[src/rtl/mem_response_router.sv]
// Routes read responses from memory targets back to their initiators, preserving each
// initiator's request order across targets with per-target and per-initiator tracking FIFOs.
module mem_response_router #(
   parameter int unsigned SLAVE_PORTS  = 1,
   parameter int unsigned MASTER_PORTS = 1,
   parameter int unsigned DATA_WIDTH   = 32,
   parameter int unsigned TRACK_DEPTH  = 4,
   localparam int unsigned SW = (SLAVE_PORTS > 1) ? $clog2(SLAVE_PORTS) : 1,
   localparam int unsigned MW = (MASTER_PORTS > 1) ? $clog2(MASTER_PORTS) : 1
) (
   input  logic                                     clk,
   input  logic                                     rst,
   input  logic                                     issue_valid,
   output logic                                     issue_ready,
   input  logic [SW-1:0]                            issue_slave,
   input  logic [MW-1:0]                            issue_master,
   input  logic [MASTER_PORTS-1:0]                  resp_valid,
   output logic [MASTER_PORTS-1:0]                  resp_ready,
   input  logic [MASTER_PORTS-1:0][DATA_WIDTH-1:0]  resp_data,
   output logic [SLAVE_PORTS-1:0]                   out_valid,
   input  logic [SLAVE_PORTS-1:0]                   out_ready,
   output logic [SLAVE_PORTS-1:0][DATA_WIDTH-1:0]   out_data,
   output logic                                     idle
);

   localparam int unsigned PW = $clog2(TRACK_DEPTH);
   localparam int unsigned CW = PW + 1;

   // MQ: initiator indices per target; SQ: target indices per initiator
   logic [SW-1:0] mq_mem   [MASTER_PORTS][TRACK_DEPTH];
   logic [PW-1:0] mq_rd_q  [MASTER_PORTS];
   logic [PW-1:0] mq_wr_q  [MASTER_PORTS];
   logic [CW-1:0] mq_cnt_q [MASTER_PORTS];
   logic [SW-1:0] mq_head  [MASTER_PORTS];
   logic [MASTER_PORTS-1:0] mq_push;

   logic [MW-1:0] sq_mem   [SLAVE_PORTS][TRACK_DEPTH];
   logic [PW-1:0] sq_rd_q  [SLAVE_PORTS];
   logic [PW-1:0] sq_wr_q  [SLAVE_PORTS];
   logic [CW-1:0] sq_cnt_q [SLAVE_PORTS];
   logic [MW-1:0] sq_head  [SLAVE_PORTS];
   logic [SLAVE_PORTS-1:0] sq_push;
   logic [SLAVE_PORTS-1:0] sq_pop;

   logic [MASTER_PORTS-1:0]                resp_accept;
   logic [SLAVE_PORTS-1:0][DATA_WIDTH-1:0] load_data;
   logic mq_hit, mq_full, sq_hit, sq_full, issue_fire;

   always_comb begin
      for (int m = 0; m < MASTER_PORTS; m++) mq_head[m] = mq_mem[m][mq_rd_q[m]];
      for (int s = 0; s < SLAVE_PORTS; s++)  sq_head[s] = sq_mem[s][sq_rd_q[s]];
   end

   // Issue side: full checks use registered counts, so a same-cycle pop never frees space
   always_comb begin
      mq_hit  = 1'b0;
      mq_full = 1'b0;
      sq_hit  = 1'b0;
      sq_full = 1'b0;
      for (int m = 0; m < MASTER_PORTS; m++) begin
         if (issue_master == MW'(m)) begin
            mq_hit  = 1'b1;
            mq_full = (mq_cnt_q[m] == CW'(TRACK_DEPTH));
         end
      end
      for (int s = 0; s < SLAVE_PORTS; s++) begin
         if (issue_slave == SW'(s)) begin
            sq_hit  = 1'b1;
            sq_full = (sq_cnt_q[s] == CW'(TRACK_DEPTH));
         end
      end
      issue_ready = mq_hit && sq_hit && !mq_full && !sq_full;
      issue_fire  = issue_valid && issue_ready;
      for (int m = 0; m < MASTER_PORTS; m++) mq_push[m] = issue_fire && (issue_master == MW'(m));
      for (int s = 0; s < SLAVE_PORTS; s++)  sq_push[s] = issue_fire && (issue_slave == SW'(s));
   end

   // A target matches only when it heads its initiator's order queue, so no arbitration
   always_comb begin
      for (int m = 0; m < MASTER_PORTS; m++) begin
         resp_ready[m] = 1'b0;
         for (int s = 0; s < SLAVE_PORTS; s++) begin
            if (mq_cnt_q[m] != '0 && mq_head[m] == SW'(s) && sq_cnt_q[s] != '0 &&
                sq_head[s] == MW'(m) && (!out_valid[s] || out_ready[s])) begin
               resp_ready[m] = 1'b1;
            end
         end
      end
      resp_accept = resp_valid & resp_ready;
      for (int s = 0; s < SLAVE_PORTS; s++) begin
         sq_pop[s]    = 1'b0;
         load_data[s] = '0;
         for (int m = 0; m < MASTER_PORTS; m++) begin
            if (resp_accept[m] && mq_head[m] == SW'(s)) begin
               sq_pop[s]    = 1'b1;
               load_data[s] = resp_data[m];
            end
         end
      end
   end

   always_ff @(posedge clk) begin
      for (int m = 0; m < MASTER_PORTS; m++) begin
         if (mq_push[m]) mq_mem[m][mq_wr_q[m]] <= issue_slave;
      end
      for (int s = 0; s < SLAVE_PORTS; s++) begin
         if (sq_push[s]) sq_mem[s][sq_wr_q[s]] <= issue_master;
      end
   end

   always_ff @(posedge clk) begin
      if (rst) begin
         for (int m = 0; m < MASTER_PORTS; m++) begin
            mq_rd_q[m]  <= '0;
            mq_wr_q[m]  <= '0;
            mq_cnt_q[m] <= '0;
         end
         for (int s = 0; s < SLAVE_PORTS; s++) begin
            sq_rd_q[s]  <= '0;
            sq_wr_q[s]  <= '0;
            sq_cnt_q[s] <= '0;
         end
         out_valid <= '0;
         out_data  <= '0;
      end else begin
         for (int m = 0; m < MASTER_PORTS; m++) begin
            if (mq_push[m])     mq_wr_q[m] <= mq_wr_q[m] + 1'b1;
            if (resp_accept[m]) mq_rd_q[m] <= mq_rd_q[m] + 1'b1;
            if (mq_push[m] && !resp_accept[m])      mq_cnt_q[m] <= mq_cnt_q[m] + 1'b1;
            else if (!mq_push[m] && resp_accept[m]) mq_cnt_q[m] <= mq_cnt_q[m] - 1'b1;
         end
         for (int s = 0; s < SLAVE_PORTS; s++) begin
            if (sq_push[s]) sq_wr_q[s] <= sq_wr_q[s] + 1'b1;
            if (sq_pop[s])  sq_rd_q[s] <= sq_rd_q[s] + 1'b1;
            if (sq_push[s] && !sq_pop[s])      sq_cnt_q[s] <= sq_cnt_q[s] + 1'b1;
            else if (!sq_push[s] && sq_pop[s]) sq_cnt_q[s] <= sq_cnt_q[s] - 1'b1;
            if (sq_pop[s]) begin
               out_valid[s] <= 1'b1;
               out_data[s]  <= load_data[s];
            end else if (out_ready[s]) begin
               out_valid[s] <= 1'b0;
            end
         end
      end
   end

   always_comb begin
      idle = (out_valid == '0);
      for (int m = 0; m < MASTER_PORTS; m++) begin
         if (mq_cnt_q[m] != '0) idle = 1'b0;
      end
   end

endmodule

[config.mk]
export PLATFORM = ihp-sg13g2
export DESIGN_NAME = mem_response_router
export DESIGN_NICKNAME = d
export VERILOG_FILES = /design/src/rtl/mem_response_router.sv
export SDC_FILE = /design/constraint.sdc
export NUM_CORES = 1
export LEC_CHECK = 0
export BUFFER_PORTS_ARGS = -buffer_cell sg13g2_buf_4
export CAP_MARGIN = 20
export CORE_MARGIN = 20
export CORE_UTILIZATION = 45
export CTS_CLUSTER_DIAMETER = 120
export DETAILED_ROUTE_END_ITERATION = 12
export GPL_TIMING_DRIVEN = 1
export PLACE_DENSITY = 0.82
export REMOVE_ABC_BUFFERS = 1
export SYNTH_ARGS = -nofsm -noshare
export SYNTH_HDL_FRONTEND = slang
export SYNTH_SLANG_ARGS = --single-unit
[constraint.sdc]
create_clock -name clk -period 1.3 [get_ports clk]
set_input_delay 0.195 -clock clk [delete_from_list [all_inputs] [get_ports clk]]
set_output_delay 0.195 -clock clk [all_outputs]
set_load 0.02 [all_outputs]
[ihp-sg13g2_excerpts/config.mk]
# From ihp-sg13g2/config.mk (excerpt)
# The design's config.mk overrides what is set with ?=.
export DONT_USE_CELLS += \
sg13g2_lgcp_1 \
sg13g2_sighold \
sg13g2_slgcp_1 \
sg13g2_dfrbp_2
export CORE_MARGIN ?= 17.5
export PLACE_DENSITY ?= 0.65
export MIN_ROUTING_LAYER    ?= Metal2
export MAX_ROUTING_LAYER    ?= Metal5
[ihp-sg13g2_excerpts/tech.lef]
# From ihp-sg13g2/lef/sg13g2_tech.lef (excerpt)
LAYER Metal1
  TYPE ROUTING ;
  DIRECTION HORIZONTAL ;
  PITCH 0.42 ;
  WIDTH 0.16 ;
END Metal1
LAYER Metal2
  TYPE ROUTING ;
  DIRECTION VERTICAL ;
  PITCH 0.48 ;
  WIDTH 0.20 ;
END Metal2
LAYER Metal3
  TYPE ROUTING ;
  DIRECTION HORIZONTAL ;
  PITCH 0.42 ;
  WIDTH 0.20 ;
END Metal3
LAYER Metal4
  TYPE ROUTING ;
  DIRECTION VERTICAL ;
  PITCH 0.48 ;
  WIDTH 0.20 ;
END Metal4
LAYER Metal5
  TYPE ROUTING ;
  DIRECTION HORIZONTAL ;
  PITCH 0.42 ;
  WIDTH 0.20 ;
END Metal5
# From ihp-sg13g2/lef/sg13g2_stdcell.lef (excerpt)
SITE CoreSite
  CLASS CORE ;
  SIZE 0.48 BY 3.78 ;
END CoreSite
[ihp-sg13g2_excerpts/setRC.tcl]
# From ihp-sg13g2/setRC.tcl (excerpt)
# kohm/um and pF/um, for estimates until the routed wires are extracted.
set_layer_rc -layer Metal2 -resistance 2.53519E-03 -capacitance 1.69121E-04
set_layer_rc -layer Metal3 -resistance 1.54329E-03 -capacitance 1.82832E-04
set_layer_rc -layer Metal4 -resistance 6.31424E-04 -capacitance 1.66454E-04
set_layer_rc -layer Metal5 -resistance 6.84051E-04 -capacitance 8.57431E-05
set_wire_rc -signal -resistance 2.07259E-03 -capacitance 1.73072E-04
set_wire_rc -clock -resistance 2.48603E-03 -capacitance 1.44812E-04
[ihp-sg13g2_excerpts/cells.lib]
/* An excerpt, not the whole library; the values are those that the flow read. Cells: for some kinds
   of gate, the type with the most total area after synthesis of run 1. Some cells of the worst
   setup path after layout of run 1 are included. Delay tables are given for some arcs of that path,
   cut to the rows and columns near its slews and loads. Of an arc's conditions, only those that set
   its delay on the path are kept. Other cells, attributes and tables are omitted. */
/* ihp-sg13g2/lib/sg13g2_stdcell_typ_1p20V_25C.lib */
library (sg13g2_stdcell_typ_1p20V_25C) {
  delay_model : table_lookup;
  capacitive_load_unit (1,pf);
  leakage_power_unit : "1pW";
  time_unit : "1ns";
  voltage_unit : "1V";
  nom_temperature : 25;
  nom_voltage : 1.2;
  operating_conditions (sg13g2_stdcell_typ_1p20V_25C) {
    process : 1;
    temperature : 25;
    voltage : 1.2;
  }
  lu_table_template (TIMING_DELAY_7x7ds1) {
    variable_1 : input_net_transition;
    variable_2 : total_output_net_capacitance;
  }
  cell (sg13g2_a21oi_1) {
    area : 9.072;
    cell_leakage_power : 114.477;
    pin (Y) {
      direction : "output";
      function : "!((A1*A2)+B1)";
    }
    pin (A1) {
      direction : "input";
      capacitance : 0.00301392;
      rise_capacitance : 0.00298592;
      fall_capacitance : 0.00304192;
    }
    pin (A2) {
      direction : "input";
      capacitance : 0.00304949;
      rise_capacitance : 0.00309582;
      fall_capacitance : 0.00300316;
    }
    pin (B1) {
      direction : "input";
      capacitance : 0.00287829;
      rise_capacitance : 0.0029488;
      fall_capacitance : 0.00280779;
    }
  }
  cell (sg13g2_a221oi_1) {
    area : 14.5152;
    pin (Y) {
      direction : "output";
      function : "!((A1*A2)+(B1*B2)+C1)";
      timing () {
        related_pin : "A1";
        timing_sense : negative_unate;
        timing_type : combinational;
        when : "(A2 * B1 * !B2 * !C1)";
        cell_rise (TIMING_DELAY_7x7ds1) {
          index_1 ("0.0186, 0.0966");
          index_2 ("0.001, 0.0234");
          values ( \
            "0.10679, 0.30735", \
            "0.135137, 0.3378" \
          );
        }
      }
    }
    pin (A1) {
      direction : "input";
      capacitance : 0.00296655;
      rise_capacitance : 0.00294125;
      fall_capacitance : 0.00299185;
    }
    pin (A2) {
      direction : "input";
      capacitance : 0.00300247;
      rise_capacitance : 0.00305076;
      fall_capacitance : 0.00295419;
    }
    pin (B1) {
      direction : "input";
      capacitance : 0.00292453;
      rise_capacitance : 0.00291621;
      fall_capacitance : 0.00293285;
    }
    pin (B2) {
      direction : "input";
      capacitance : 0.00302059;
      rise_capacitance : 0.00308525;
      fall_capacitance : 0.00295594;
    }
    pin (C1) {
      direction : "input";
      capacitance : 0.0028559;
      rise_capacitance : 0.00293337;
      fall_capacitance : 0.00277843;
    }
  }
  cell (sg13g2_and3_2) {
    area : 12.7008;
    pin (X) {
      direction : "output";
      function : "(A*B*C)";
      timing () {
        related_pin : "B";
        timing_sense : positive_unate;
        timing_type : combinational;
        cell_rise (TIMING_DELAY_7x7ds1) {
          index_1 ("0.0966, 0.174, 0.3294");
          index_2 ("0.001, 0.0468, 0.078");
          values ( \
            "0.153584, 0.242931, 0.288392", \
            "0.179479, 0.270298, 0.315952", \
            "0.220003, 0.314374, 0.360346" \
          );
        }
      }
    }
    pin (A) {
      direction : "input";
      capacitance : 0.00255446;
      rise_capacitance : 0.00255073;
      fall_capacitance : 0.00255819;
    }
    pin (B) {
      direction : "input";
      capacitance : 0.00252396;
      rise_capacitance : 0.00257083;
      fall_capacitance : 0.00247709;
    }
    pin (C) {
      direction : "input";
      capacitance : 0.00252784;
      rise_capacitance : 0.00258596;
      fall_capacitance : 0.00246972;
    }
  }
  cell (sg13g2_buf_1) {
    area : 7.2576;
    pin (X) {
      direction : "output";
      function : "A";
      timing () {
        related_pin : "A";
        timing_sense : positive_unate;
        timing_type : combinational;
        cell_rise (TIMING_DELAY_7x7ds1) {
          index_1 ("0.0186, 0.0966, 0.174");
          index_2 ("0.001, 0.0234, 0.039");
          values ( \
            "0.0497009, 0.115315, 0.158891", \
            "0.0829743, 0.149228, 0.192875", \
            "0.103788, 0.170779, 0.214343" \
          );
        }
      }
    }
    pin (A) {
      direction : "input";
      capacitance : 0.00226339;
      rise_capacitance : 0.00229273;
      fall_capacitance : 0.00223405;
    }
  }
  cell (sg13g2_dfrbpq_1) {
    area : 48.9888;
    cell_leakage_power : 510.516;
    pin (Q) {
      direction : "output";
      function : "IQ";
    }
    pin (CLK) {
      direction : "input";
      capacitance : 0.00276968;
      rise_capacitance : 0.00296935;
      fall_capacitance : 0.00253673;
    }
    pin (D) {
      direction : "input";
      capacitance : 0.00141962;
      rise_capacitance : 0.00140953;
      fall_capacitance : 0.00142972;
    }
    pin (RESET_B) {
      direction : "input";
      capacitance : 0.00508666;
      rise_capacitance : 0.00509659;
      fall_capacitance : 0.00507838;
    }
    ff (IQ,IQN) {
      clear : "RESET_B'";
      clocked_on : "CLK";
      next_state : "D";
    }
  }
  cell (sg13g2_dfrbpq_2) {
    area : 50.8032;
    pin (Q) {
      direction : "output";
      function : "IQ";
      timing () {
        related_pin : "CLK";
        timing_sense : non_unate;
        timing_type : rising_edge;
        cell_rise (TIMING_DELAY_7x7ds1) {
          index_1 ("0.0186, 0.0966, 0.174");
          index_2 ("0.001, 0.0468");
          values ( \
            "0.167479, 0.239245", \
            "0.205028, 0.276785", \
            "0.230715, 0.302456" \
          );
        }
      }
    }
    pin (CLK) {
      direction : "input";
      capacitance : 0.00277906;
      rise_capacitance : 0.00297907;
      fall_capacitance : 0.00254571;
    }
    pin (D) {
      direction : "input";
      capacitance : 0.00142328;
      rise_capacitance : 0.00141333;
      fall_capacitance : 0.00143324;
    }
    pin (RESET_B) {
      direction : "input";
      capacitance : 0.00513072;
      rise_capacitance : 0.00514108;
      fall_capacitance : 0.00512209;
    }
    ff (IQ,IQN) {
      clear : "RESET_B'";
      clocked_on : "CLK";
      next_state : "D";
    }
  }
  cell (sg13g2_mux2_1) {
    area : 18.144;
    cell_leakage_power : 246.339;
    pin (X) {
      direction : "output";
      function : "(!S*A0)+(S*A1)";
      timing () {
        related_pin : "S";
        timing_sense : negative_unate;
        timing_type : combinational;
        when : "(A0 * !A1)";
        cell_fall (TIMING_DELAY_7x7ds1) {
          index_1 ("0.0186, 0.0966, 0.174");
          index_2 ("0.001, 0.0234");
          values ( \
            "0.138607, 0.204684", \
            "0.171992, 0.237997", \
            "0.193266, 0.259153" \
          );
        }
      }
    }
    pin (A0) {
      direction : "input";
      capacitance : 0.00278055;
      rise_capacitance : 0.00282301;
      fall_capacitance : 0.00273808;
    }
    pin (A1) {
      direction : "input";
      capacitance : 0.00288461;
      rise_capacitance : 0.0029269;
      fall_capacitance : 0.00284232;
    }
    pin (S) {
      direction : "input";
      capacitance : 0.00505031;
      rise_capacitance : 0.00509659;
      fall_capacitance : 0.00500403;
    }
  }
  cell (sg13g2_nand2_1) {
    area : 7.2576;
    cell_leakage_power : 81.2456;
    pin (Y) {
      direction : "output";
      function : "!(A*B)";
    }
    pin (A) {
      direction : "input";
      capacitance : 0.00288593;
      rise_capacitance : 0.00292764;
      fall_capacitance : 0.00284422;
    }
    pin (B) {
      direction : "input";
      capacitance : 0.00297812;
      rise_capacitance : 0.00309603;
      fall_capacitance : 0.0028602;
    }
  }
}
# Word-level counts from Yosys, hierarchy flattened
# Memory sizes are Yosys's and may differ from the RTL's.
# Cells that the tools add are included.
# Widths: inputs -> output; s select.
# totals
mem_bits_rw,22
in_bits,39
regBits,33
output_inout_bits,36
elab_cells,138
mem_count,8
# op_classes
bitwise,10
n_lt_le_gt_ge,6
n_eq_ne,2
muxes,66
n_reduce_logical,36
add_sub_neg,8
# mem_list
name,depth,width,read_ports,rd_clocked_by_memory_dff,write_ports,line,text
mq_mem,1,4,1,0,1,30,logic [SW-1:0] mq_mem [MASTER_PORTS][TRACK_DEPTH];
sq_mem,1,4,1,0,1,37,logic [MW-1:0] sq_mem [SLAVE_PORTS][TRACK_DEPTH];
mq_cnt_q,1,3,1,0,1,33,logic [CW-1:0] mq_cnt_q [MASTER_PORTS];
sq_cnt_q,1,3,1,0,1,40,logic [CW-1:0] sq_cnt_q [SLAVE_PORTS];
mq_rd_q,1,2,1,0,1,31,logic [PW-1:0] mq_rd_q [MASTER_PORTS];
mq_wr_q,1,2,1,0,1,32,logic [PW-1:0] mq_wr_q [MASTER_PORTS];
+2 memories,--,--,--,--,--,--,
# ops
cell,n
$mux 1,51
$mux 32,1
$logic_and 1x1->1,17
$ge 3x3->1 const B,4
$mux 3,4
$not 2->3,4
$reduce_or 3->1,4
$add 2x1->2 const B,4
$mux 2,4
$mux 4,2
$reduce_or 2->1,4
$logic_not 1->1,7
$add 3x1->3 const B,2
$eq 3x3->1 const B,2
$lt 3x1->1 const B,2
$reduce_bool 3->1,2
$sub 3x1->3 const B,2
$not 1->1,5
$bmux 1 s2,2
$demux 1 s2,2
$reduce_bool 2->1,1
$and 1x1->1,1
$logic_or 1x1->1,1

# Longest topological paths before layout
# Gate-level depths: netlist of run 1.
# logic_depth
word_depth,21
mapped_depth,8
depth_no_buf,5

# Worst setup path after synthesis of run 1
# No wires, ideal clock.
# synth_timing
kind,flip-flop to flip-flop
start,mem mq_rd_q[0][0] (netlist name)
end,mem mq_cnt_q[0][0] (netlist name)
arrival_time_ns,1.113
required_time_ns,1.178
path_stages_with_launch,7
synth_period_minus_slack_ns,1.235
slack_ns,0.065
setup_ns,0.122
cell_sequence,dfrbpq_1 > mux2_1 > a221oi_1 > and3_1 > buf_8 > xnor2_1 > mux2_1
# synth_via
elab_chain_cells,20
elab_cells_between_ends,28
# synth_lines
item,line,text
from (decl),31,
$mem_v2 1x2 *,--,
$not 2->3 (implied by the code) *,50,for (int m = 0; m < MASTER_PORTS; m++) mq_head[m] = mq_mem[m][mq_rd_q[m]];
$bmux 1 s2 *,50,
$mux 1 (implied by the code) * (2 in series),50,
$not 1->1 *,83,if (mq_cnt_q[m] != '0 && mq_head[m] == SW'(s) && sq_cnt_q[s] != '0 &&
$logic_and 1x1->1 * (3 in series),83,
$logic_and 1x1->1 *,84,sq_head[s] == MW'(m) && (!out_valid[s] || out_ready[s])) begin
$mux 1 *,83,
$and 1x1->1 *,89,resp_accept = resp_valid & resp_ready;
$logic_not 1->1,129,if (mq_push[m] && !resp_accept[m]) mq_cnt_q[m] <= mq_cnt_q[m] + 1'b1;
$logic_and 1x1->1,129,
$mux 1,129,
$mux 1,112,if (rst) begin
$mux 1 (implied by the code),129,
$reduce_or 3->1 (no line),--,
$mux 3 (no line) or $mux 1 (tied branches) (2 in series),--,
to (decl),33,
# Mark *: on every way between the ends. The rest lies on a longest branch, timed or not. The select of a mux whose other input is x is not followed.

# Final worst setup path of run 1
# Same ends and word-level chain as after synthesis.

# The excerpt's cells in the synthesized netlist of run 1
# synth_cell_usage
lib_cell,n,total_area_um2
dfrbpq_1,55,2694.4
nand2_1,68,493.5
a21oi_1,43,390.1
mux2_1,10,181.4
a221oi_1,5,72.6
buf_1,9,65.3
other types (22),79,776.6
total,269,4673.9

# Cell delays on the worst setup path of the routed design of run 1
# Loads are pin plus wire capacitance. Wire resistance can move a delay away from a plain table lookup.
# layout_path_start
kind,flip-flop to flip-flop
launch_clock_arrival_ns,0.2332
# layout_arcs
lib_cell,pins,edges,wire_delay_in_ns,in_slew_ns,output_load_pF,arc_delay_ns,out_arrival_ns
dfrbpq_2,CLK -> Q,rise -> rise,0.0000,0.0494,0.0104,0.1971,0.4303
buf_1,A -> X,rise -> rise,0.0000,0.0355,0.0094,0.0814,0.5117
mux2_1,S -> X,rise -> fall,0.0000,0.0469,0.0094,0.1755,0.6872
a221oi_1,A1 -> Y,fall -> rise,0.0001,0.0520,0.0085,0.1865,0.8738
and3_2,B -> X,rise -> rise,0.0001,0.1702,0.0135,0.2029,1.0769
buf_8,A -> X,rise -> rise,0.0002,0.0543,0.0855,0.1057,1.1827
xnor2_1,A -> Y,rise -> rise,0.0018,0.0550,0.0135,0.1418,1.3262
mux2_1,S -> X,rise -> fall,0.0002,0.1387,0.0026,0.1883,1.5147
# layout_path_end
arrival_time_ns,1.5147
required_time_ns,1.4221
slack_ns,-0.0926

==> reports/metrics.cfg, run 1 <==
[status]
status = finished, violations left
violations = setup timing

[sta]
period_minus_slack_ns = 1.39
finalHoldViolations = 0
worst_pin_slew_ns = 0.220
setup_ws_ns = -0.0926
setup_viol = 34
fin_skew_ns = 0.00278
maxSlewHeadroom_pct = 91.2
drv_fanout = 0
fmax_mhz = 718
finalCritPeriodShare_pct = 107
rsz0062_at_grt = yes
finalMaxSlewViolations = 0
setup_tns_ns = -1.31

[final_layout]
layout_commonest_cell = buf_4
nFillCells = 459
layout_common_cells = 84 x buf_4, 55 x tiehi, 54 x dfrbpq_1
seq_area_mm2 = 0.00270
final_nets = 474
multi_input_area_mm2 = 0.00191
drive_above_1_share_pct = 35.7
area_growth_pct = 50.8
insertedDiodeCount = 0

[routing]
route.vias.total = 2187
drt-wirelength-per-cell_um = 22.6
wirelength_um = 9800
drc = 0
first_iter_violations = 112
ant_nets = 0
via_per_inst = 5.04
firstDrtPassIters = 5

[clocking]
cts_buffer_depth = 2
cts_htree_levels = 3
cts_root_buf = buf_4
numCtsBuffers = 9
cts_tree = done
insertion_delay_ns = 0.23
clkSinkCount = 55
clk_pin_slew_ns = 0.05
cts_hold_buf = 0

[placed_design]
portBuffers = 74
gp_congestion = 0.534
dp.final_hpwl_um = 7510

[synth]
syn_area_per_cell_um2 = 17.4
ys_types = 28
synthTopCellsByArea = dfrbpq_1 58%, nand2_1 11%, a21oi_1 8.3%, mux2_1 3.9%, nor2_1 2.5%
syn_inst = 269
synthFlopType = dfrbpq_1
ys_ff_latch = 55
yosys.area.top_type = dfrbpq_1
synth_top_cell_area_share_pct = 57.6
ys_warn_count = 1
ys_seq_area_share_pct = 57.6
synth_area_mm2 = 0.00467

[floorplan]
core_mm2 = 0.00995
start_util_pct = 47.0
die_x_um = 142
die-area_mm2 = 0.0201
tap_cells = 0
row_count = 26
die_y_um = 142
boundaryPins = 75

[critical_path]
path_delay_family = multiplexers
path_max_fanout = 7
rrSetupSlack_ns = -0.09
cp-end-kind = register
cp.required_ns = 1.42
arrival_ns = 1.51
crit_path_cell_trace = buf_1, mux2_1, a221oi_1, and3_2, buf_8, xnor2_1, mux2_1
crit_type = reg -> reg
path_buf_inv = 2
max_stage_delay_ns = 0.20
cpMostUsedCell = mux2_1
start_kind = register
slowest_stage = dfrbpq_2

[pwr]
netSwitchingPower_uw = 455
power_density_mw_per_mm2 = 443
swShare_pct = 14.6
clockPowerShare_pct = 19.3
p_seq_share_pct = 74.1
combPwrFrac_pct = 6.6
p_total_mw = 3.12
p_leak_nw = 237
ir_worst_vdd_mv = 4.55
p_int_mw = 2.66

[grt]
grt_pass1_wl_um = 15200
grt_antenna_before_repair = 0
grt_pass1_vias = 2311
grt_max_degree = 9
grt-ovfl-total = 0
grtUsageTotal_pct = 6.88

[hold_path]
holdCritPathClass = in -> reg

[job]
maxCapViolCount = 0

layer usage:
| metal | up-vias | track usage (%) | wire (µm) |
|---|---|---|---|
| Metal4 | 0 | 0 | 173 |
| Metal1 | 1212 | - | - |
| Metal3 | 32 | 9.42 | 3810 |
| Metal5 | - | 0 | 0 |
| Metal2 | 943 | 19.4 | 5820 |
final cells by class:
type | count | area share [%]
Tie cell | 55 | 5.66
Sequential cell | 55 | 38.3
Inverter | 18 | 1.39
Clock inverter | 1 | 0.0772
Clock buffer | 9 | 1.85
Timing Repair Buffer | 116 | 25.6
Multi-Input combinational cell | 180 | 27.1
sequential cells by signal (all words and copies together) (netlist names):
| name | cells |
|---|---|
| mq_cnt_q | 3 |
| sq_mem | 4 |
| sq_wr_q | 2 |
| sq_cnt_q | 3 |
| mq_wr_q | 2 |
| out_valid | 1 |
| mq_mem | 4 |
| sq_rd_q | 2 |
| mq_rd_q | 2 |
| out_data | 32 |
per-stage QoR:
stage          utilization, %  setup WS, ns  hold slack [ns]  cell area (µm²)  instances
2_1_floorplan               -        -0.573            0.245             4880        308
3_3_place_gp             63.1        0.0231            0.261             6280        415
3_5_place_dp             63.1       -0.0454            0.265             6280        415
4_1_cts                  68.3       -0.0705            0.111             6790        431
5_1_grt                  70.8        -0.156           0.0945             7050        434
6_report                 70.8       -0.0926            0.119             7050        434
Yosys cell counts, drive strengths merged (5+ instances only):
library cell / instances
nand2: 68
dfrbpq: 55
a21oi: 44
inv: 18
nor2: 17
buf: 15
mux2: 10
nand3: 6
a221oi: 5
and2: 5
xnor2: 5
logic make-up (layout without fill, tap and decap cells):
kind of cell / Yosys count / count (layout) / share of synthesized area (%)
multiplexers: 11 / 11 / 4.70
AO/OA/AOI/OAI: 55 / 55 / 11.6
flip-flops: 55 / 55 / 57.6
XOR/XNOR: 5 / 5 / 1.55
AND/OR/NAND/NOR: 109 / 109 / 18.3
other: 1 / 55 / 0.155
buffers and inverters: 33 / 144 / 6.02
repair_timing:
item / CTS / global route
endpoints found under the setup margin: 34 / 43
pin swaps: 36 / 8
setup buffers: 6 / 3
resized for setup: 50 / 33
hold endpoints to repair: 0 / 0
worst paths after layout:
kind / from / endpoint / cells after the start
setup reg to reg: mq_rd_q[0][0] / mq_cnt_q[0][0] / 7
setup / recovery: mq_rd_q[0][0] / mq_cnt_q[0][0] / 7
hold reg to reg: sq_mem[0][0] / sq_mem[0][0] / 1
hold / removal: resp_data[16] / out_data[16] / 3
worst reg2reg max path, stage delays in order, from the launching register on:
cell,delay [ns]
dfrbpq_2,0.20
buf_1,0.08
mux2_1,0.18
a221oi_1,0.19
and3_2,0.20
buf_8,0.11
xnor2_1,0.14
mux2_1,0.19
power groups by stage:
stage	Combinational [mW]	Clock [mW]	Sequential [mW]
6_report	0.206	0.603	2.31
5_1_grt	0.226	0.684	2.31
4_1_cts	0.196	0.629	2.31
3_5_place_dp	0.182	0	2.34
3_3_place_gp	0.177	0	2.34
2_1_floorplan	0.0642	0	2.34
Note: power is estimated with default switching activity, not from simulation.
==> run 2: changes to the inputs <==
- CORE_UTILIZATION: 45 -> 48
- PLACE_DENSITY: 0.82 -> 0.86
==> run 2 against run 1 <==
Compared with the run above:
- the flow still finishes with violations (setup timing)
- hold slack worse by 0.0083 ns
- critical path type unchanged
- final area up 1.9%
- worst setup slack worse by 0.071 ns
- combinational power up 9%
- sequential power about the same
- first-iteration DRC count up 67%
- clock skew up 0.0086 ns
- sequential share of layout area down 0.72 points
- non-clock buffer count up 5
- critical path depth up 2
==> reports/metrics.cfg, run 2 (synthesized netlist as in run 1, its figures left out) <==
[floorplan]
die-area_mm2 = 0.0192  ; was 0.0201 mm²
start_util_pct = 50.3  ; was 47.0%
row_count = 25  ; was 26
core_mm2 = 0.00930  ; was 0.00995 mm²
die_y_um = 139  ; was 142 µm
die_x_um = 139  ; was 142 µm
tap_cells = 0  ; unchanged
boundaryPins = 75  ; unchanged

[sta]
fin_skew_ns = 0.0114  ; was 0.00278 ns
rsz0062_at_grt = yes  ; unchanged
fmax_mhz = 683  ; was 718 MHz
finalMaxSlewViolations = 0  ; unchanged
setup_ws_ns = -0.163  ; was -0.0926 ns
timing.hold.ws_ns = 0.111  ; was 0.119 ns
worst_pin_slew_ns = 0.251  ; was 0.220 ns
period_minus_slack_ns = 1.46  ; was 1.39 ns
setup_viol = 44  ; was 34
maxSlewHeadroom_pct = 90.0  ; was 91.2%
finalHoldViolations = 0  ; unchanged
finalCritPeriodShare_pct = 113  ; was 107%
setup_tns_ns = -4.51  ; was -1.31 ns
drv_fanout = 0  ; unchanged

[pwr]
swShare_pct = 15.7  ; was 14.6%
clockPowerShare_pct = 20.0  ; was 19.3%
netSwitchingPower_uw = 496  ; was 455 µW
combPwrFrac_pct = 7.1  ; was 6.6%
p_leak_nw = 198  ; was 237 nW
p_int_mw = 2.67  ; was 2.66 mW
p_total_mw = 3.17  ; was 3.12 mW
ir_worst_vdd_mv = 7.70  ; was 4.55 mV
power_density_mw_per_mm2 = 441  ; was 443 mW/mm²
p_seq_share_pct = 72.9  ; was 74.1%

[grt]
grt-ovfl-total = 0  ; unchanged
grtUsageTotal_pct = 7.43  ; was 6.88%
grt_antenna_before_repair = 0  ; unchanged
grt_pass1_vias = 2322  ; was 2311
grt_max_degree = 9  ; unchanged
grt_pass1_wl_um = 15700  ; was 15200 µm

[job]
maxCapViolCount = 0  ; unchanged

[routing]
ant_nets = 0  ; unchanged
dr_wl_metal3_um = 4040  ; was 3810 µm
firstDrtPassIters = 4  ; was 5
via_per_inst = 5.53  ; was 5.04
drc = 0  ; unchanged
route.vias.total = 2428  ; was 2187
wirelength_um = 12100  ; was 9800 µm
wl_metal4_um = 796  ; was 173 µm
metal2_length_um = 7230  ; was 5820 µm
first_iter_violations = 187  ; was 112
drt-wirelength-per-cell_um = 27.5  ; was 22.6 µm

[clocking]
clk_pin_slew_ns = 0.06  ; was 0.05 ns
insertion_delay_ns = 0.24  ; was 0.23 ns
cts_buffer_depth = 2  ; unchanged
clkSinkCount = 55  ; unchanged
cts_tree = done  ; unchanged
numCtsBuffers = 9  ; unchanged
cts_hold_buf = 0  ; unchanged
cts_htree_levels = 3  ; unchanged
cts_root_buf = buf_4  ; unchanged

[final_layout]
area_growth_pct = 53.6  ; was 50.8%
final_nets = 479  ; was 474
largest-register = out_data  ; unchanged
insertedDiodeCount = 0  ; unchanged
layout_commonest_cell = buf_4  ; unchanged
drive_above_1_share_pct = 39.4  ; was 35.7%
fin_cells = 439  ; was 434
largest_reg_flops = 32  ; unchanged
post-route-util_pct = 77.2  ; was 70.8%
final_area_mm2 = 0.00718  ; was 0.00705 mm²
layout_common_cells = 83 x buf_4, 55 x tiehi, 54 x dfrbpq_1  ; was 84 x buf_4, 55 x tiehi, 54 x dfrbpq_1

[hold_path]
holdCritStartpoint = resp_data[6]  ; was resp_data[16]
holdCritPathClass = in -> reg  ; unchanged

[critical_path]
startpoint = mq_rd_q[0][0]  ; unchanged
arrival_ns = 1.58  ; was 1.51 ns
reg2reg_from = mq_rd_q[0][0]  ; unchanged
path_max_fanout = 7  ; unchanged
crit_type = reg -> reg  ; unchanged
cp.required_ns = 1.42  ; about the same
start_kind = register  ; unchanged
cp-end-kind = register  ; unchanged

[status]
violations = setup timing  ; unchanged
status = finished, violations left  ; unchanged

[placed_design]
gp_congestion = 0.533  ; was 0.534
dp.final_hpwl_um = 7980  ; was 7510 µm
portBuffers = 74  ; unchanged
dp_slack_ns = -0.167  ; was -0.0454 ns
dpl_cell_area_mm2 = 0.00626  ; was 0.00628 mm²
placed_cells = 416  ; was 415

-- run 2: cell types whose count changed in the layout (fill, tap and decap cells not counted) --
cell | before | now
nor3_1 | 1 | 0
nand2_1 | 34 | 28
buf_8 | 2 | 7
buf_1 | 26 | 25
a21oi_2 | 19 | 24
buf_16 | 10 | 9
buf_2 | 3 | 6
buf_4 | 84 | 83
nor3_2 | 0 | 1
nand2_2 | 34 | 40
a21oi_1 | 25 | 20
-- run 2: critical path, cell delays in order (launching register included) --
cell and delay [ns]:
dfrbpq_2 0.21, mux2_1 0.17, a221oi_1 0.14, buf_2 0.13
buf_1 0.09, nand3_1 0.18, buf_8 0.17, buf_8 0.08
o21ai_1 0.09, a21oi_1 0.09
-- run 2: what timing repair did --
item	in CTS	in global routing
setup buffers	8	6
pin swaps	9	19
setup endpoints to repair	41	41
endpoints found under the hold margin	0	0
cloned	0	0
resized for setup	34	70
-- run 2: final timing paths --
check	endpoint	slack [ns]	cells after the start
setup / recovery	sq_rd_q[0][1]	-0.16	9
hold / removal	out_data[6]	0.11	3
setup reg to reg	sq_rd_q[0][1]	-0.16	9
hold reg to reg	sq_mem[0][3]	0.28	2
-- run 2: cell type report --
type	instances	area (µm²)
flip-flops and latches	55	2700
fillers	354	2120
multi-input cells	180	1970
repair buffers	121	1880
tie cells	55	399
clock buffers	9	131
inverters	18	98.0
clock inverters	1	5.44
-- run 2: routing by layer --
layer | up-vias | global-route usage, % | share of wire [%]
Metal5 | - | 0 | 0
Metal4 | 0 | 0.145 | 6.6
Metal3 | 102 | 9.65 | 33
Metal2 | 1111 | 21.5 | 60
Metal1 | 1215 | - | -
-- run 2: power by group through the flow --
stage	Sequential (mW)	Combinational [mW]	Clock [mW]
after floorplan	2.34	0.0642	0
after global placement	2.34	0.179	0
after detailed placement	2.34	0.184	0
after CTS	2.31	0.195	0.632
after global routing	2.31	0.243	0.699
final	2.31	0.225	0.632
==> run 3: changes to the inputs <==
- TNS_END_PERCENT: default -> 5
==> run 3 against run 2 <==
Compared with the run above:
- the flow still finishes with violations (setup timing)
- hold slack better by 0.0064 ns
- combinational power down 10%
- sequential share of layout area up 2.7 points
- sequential power about the same
- critical path depth down 1
- register-to-register slack better by 0.07 ns
- non-clock buffer count down 4
- maximum frequency up 4.9%
- count of clock-buffer cells in the layout unchanged
- critical endpoint is now sq_cnt_q[0][0]
- largest cell class unchanged
==> reports/metrics.cfg, run 3 (synthesized netlist as in run 1, its figures left out) <==
[status]
status = finished, violations left  ; unchanged
violations = setup timing  ; unchanged

[final_layout]
area_growth_pct = 43.5  ; was 53.6%
layout_commonest_cell = buf_4  ; unchanged
largest_reg_flops = 32  ; unchanged
layout_common_cells = 84 x buf_4, 59 x nand2_1, 55 x tiehi  ; was 83 x buf_4, 55 x tiehi, 54 x dfrbpq_1
insertedDiodeCount = 0  ; unchanged
final_area_mm2 = 0.00671  ; was 0.00718 mm²
drive_above_1_share_pct = 28.7  ; was 39.4%
largest-register = out_data  ; unchanged
post-route-util_pct = 72.1  ; was 77.2%
nFillCells = 422  ; was 354
final_nets = 475  ; was 479

[sta]
maxSlewHeadroom_pct = 92.3  ; was 90.0%
finalMaxSlewViolations = 0  ; unchanged
finalHoldViolations = 0  ; unchanged
setup_tns_ns = -1.04  ; was -4.51 ns
drv_fanout = 0  ; unchanged
finalCritPeriodShare_pct = 107  ; was 113%
period_minus_slack_ns = 1.40  ; was 1.46 ns
rsz0062_at_grt = yes  ; unchanged
fmax_mhz = 717  ; was 683 MHz
fin_skew_ns = 0.0106  ; was 0.0114 ns
setup_ws_ns = -0.0951  ; was -0.163 ns
worst_pin_slew_ns = 0.193  ; was 0.251 ns
setup_viol = 26  ; was 44
timing.hold.ws_ns = 0.117  ; was 0.111 ns

[critical_path]
crit_path_cell_trace = mux2_1, a221oi_1, buf_2, buf_1, and3_2, buf_2, xnor2_1, mux2_1  ; was mux2_1, a221oi_1, buf_2, buf_1, nand3_1, buf_8, buf_8, o21ai_1, a21oi_1
cp.required_ns = 1.43  ; was 1.42 ns
slowest_stage = dfrbpq_2  ; unchanged
cp-end-kind = register  ; unchanged
path_delay_family = multiplexers  ; was buffers and inverters
crit_type = reg -> reg  ; unchanged
crit_cells = 8  ; was 9
ff2ff_path_depth = 8  ; was 9
path_buf_inv = 3  ; was 4
start_kind = register  ; unchanged
path_max_fanout = 4  ; was 7
arrival_ns = 1.52  ; was 1.58 ns
max_stage_delay_ns = 0.21  ; about the same

[clocking]
numCtsBuffers = 9  ; unchanged
insertion_delay_ns = 0.24  ; about the same
cts_htree_levels = 3  ; unchanged
clk_pin_slew_ns = 0.06  ; about the same
cts_buffer_depth = 2  ; unchanged
cts_root_buf = buf_4  ; unchanged
cts_tree = done  ; unchanged
clkSinkCount = 55  ; unchanged

[hold_path]
holdCritPathClass = in -> reg  ; unchanged
whs_path_depth = 3  ; unchanged

[placed_design]
portBuffers = 74  ; unchanged
gp_congestion = 0.533  ; unchanged
dp.final_hpwl_um = 7980  ; unchanged
dpl_cell_area_mm2 = 0.00626  ; unchanged

[grt]
grt-ovfl-total = 0  ; unchanged
grt_pass1_wl_um = 15200  ; was 15700 µm
grt_max_degree = 9  ; unchanged
grt_pass1_vias = 2285  ; was 2322
grtUsageTotal_pct = 7.16  ; was 7.43%
grt_antenna_before_repair = 0  ; unchanged

[routing]
route.vias.total = 2273  ; was 2428
wirelength_um = 10300  ; was 12100 µm
drc = 0  ; unchanged
first_iter_violations = 117  ; was 187
firstDrtPassIters = 4  ; unchanged
ant_nets = 0  ; unchanged
drt-wirelength-per-cell_um = 23.8  ; was 27.5 µm
via_per_inst = 5.23  ; was 5.53

[floorplan]
row_count = 25  ; unchanged
die-area_mm2 = 0.0192  ; unchanged
start_util_pct = 50.3  ; unchanged
core_mm2 = 0.00930  ; unchanged
die_y_um = 139  ; unchanged
tap_cells = 0  ; unchanged
die_x_um = 139  ; unchanged
boundaryPins = 75  ; unchanged

[job]
maxCapViolCount = 0  ; unchanged

[pwr]
ir_worst_vdd_mv = 5.67  ; was 7.70 mV
p_leak_nw = 209  ; was 198 nW
power_density_mw_per_mm2 = 466  ; was 441 mW/mm²
p_total_mw = 3.12  ; was 3.17 mW

## run 3: worst paths after layout
| path | end | slack, ns | from |
|---|---|---|---|
| setup / recovery | sq_cnt_q[0][0] | -0.1 | mq_rd_q[0][0] |
| hold / removal | out_data[9] | 0.12 | resp_data[9] |
| setup reg to reg | sq_cnt_q[0][0] | -0.1 | mq_rd_q[0][0] |
| hold reg to reg | sq_mem[0][2] | 0.28 | sq_mem[0][2] |
## run 3: worst register-to-register path, delay by kind of cell (launching register included)
family / cells / stage delay (ns)
AOI/OAI and AO/OA: 1 / 0.13
xor gates and xnor gates: 1 / 0.12
DFF: 1 / 0.21
buffers and inverters: 3 / 0.32
muxes: 2 / 0.34
and+or+nand+nor: 1 / 0.16
## run 3: power by group
part | switching, mW | internal, mW
registers | 0.00970 | 2.30
clock network | 0.354 | 0.258
logic | 0.0967 | 0.105
total | 0.460 | 2.66
## run 3: final cells by class
cell class	count	area, µm²	share of cell area [%]
clock buffer	9	131	1.95
clock inverter	1	5.44	0.0812
inverter	18	98.0	1.46
multi-input combinational	180	1770	26.5
sequential	55	2700	40.2
tie	55	399	5.95
timing repair buffer	117	1600	23.9
## run 3: metal layers
metal,vias to the layer above,routed length [µm],part of all wire (%),global-route usage [%]
Metal5,-,0,0,0
Metal4,0,441,4.3,0.0725
Metal3,57,3750,36,9.41
Metal1,1203,-,-,-
Metal2,1013,6140,59,20.6
## run 3: through the flow
stage          instances  setup slack [ns]
2_1_floorplan        308            -0.573
3_3_place_gp         416         -0.000312
6_report             435           -0.0951
5_1_grt              435            -0.157
4_1_cts              431           -0.0874
3_5_place_dp         416            -0.167
## run 3: timing repair
action                     in CTS  in global routing
setup endpoints to repair      41                 40
setup buffers                   5                  4
resized for setup              10                 29
hold buffers                    0                  0
pin swaps                       4                  5
cloned                          0                  0
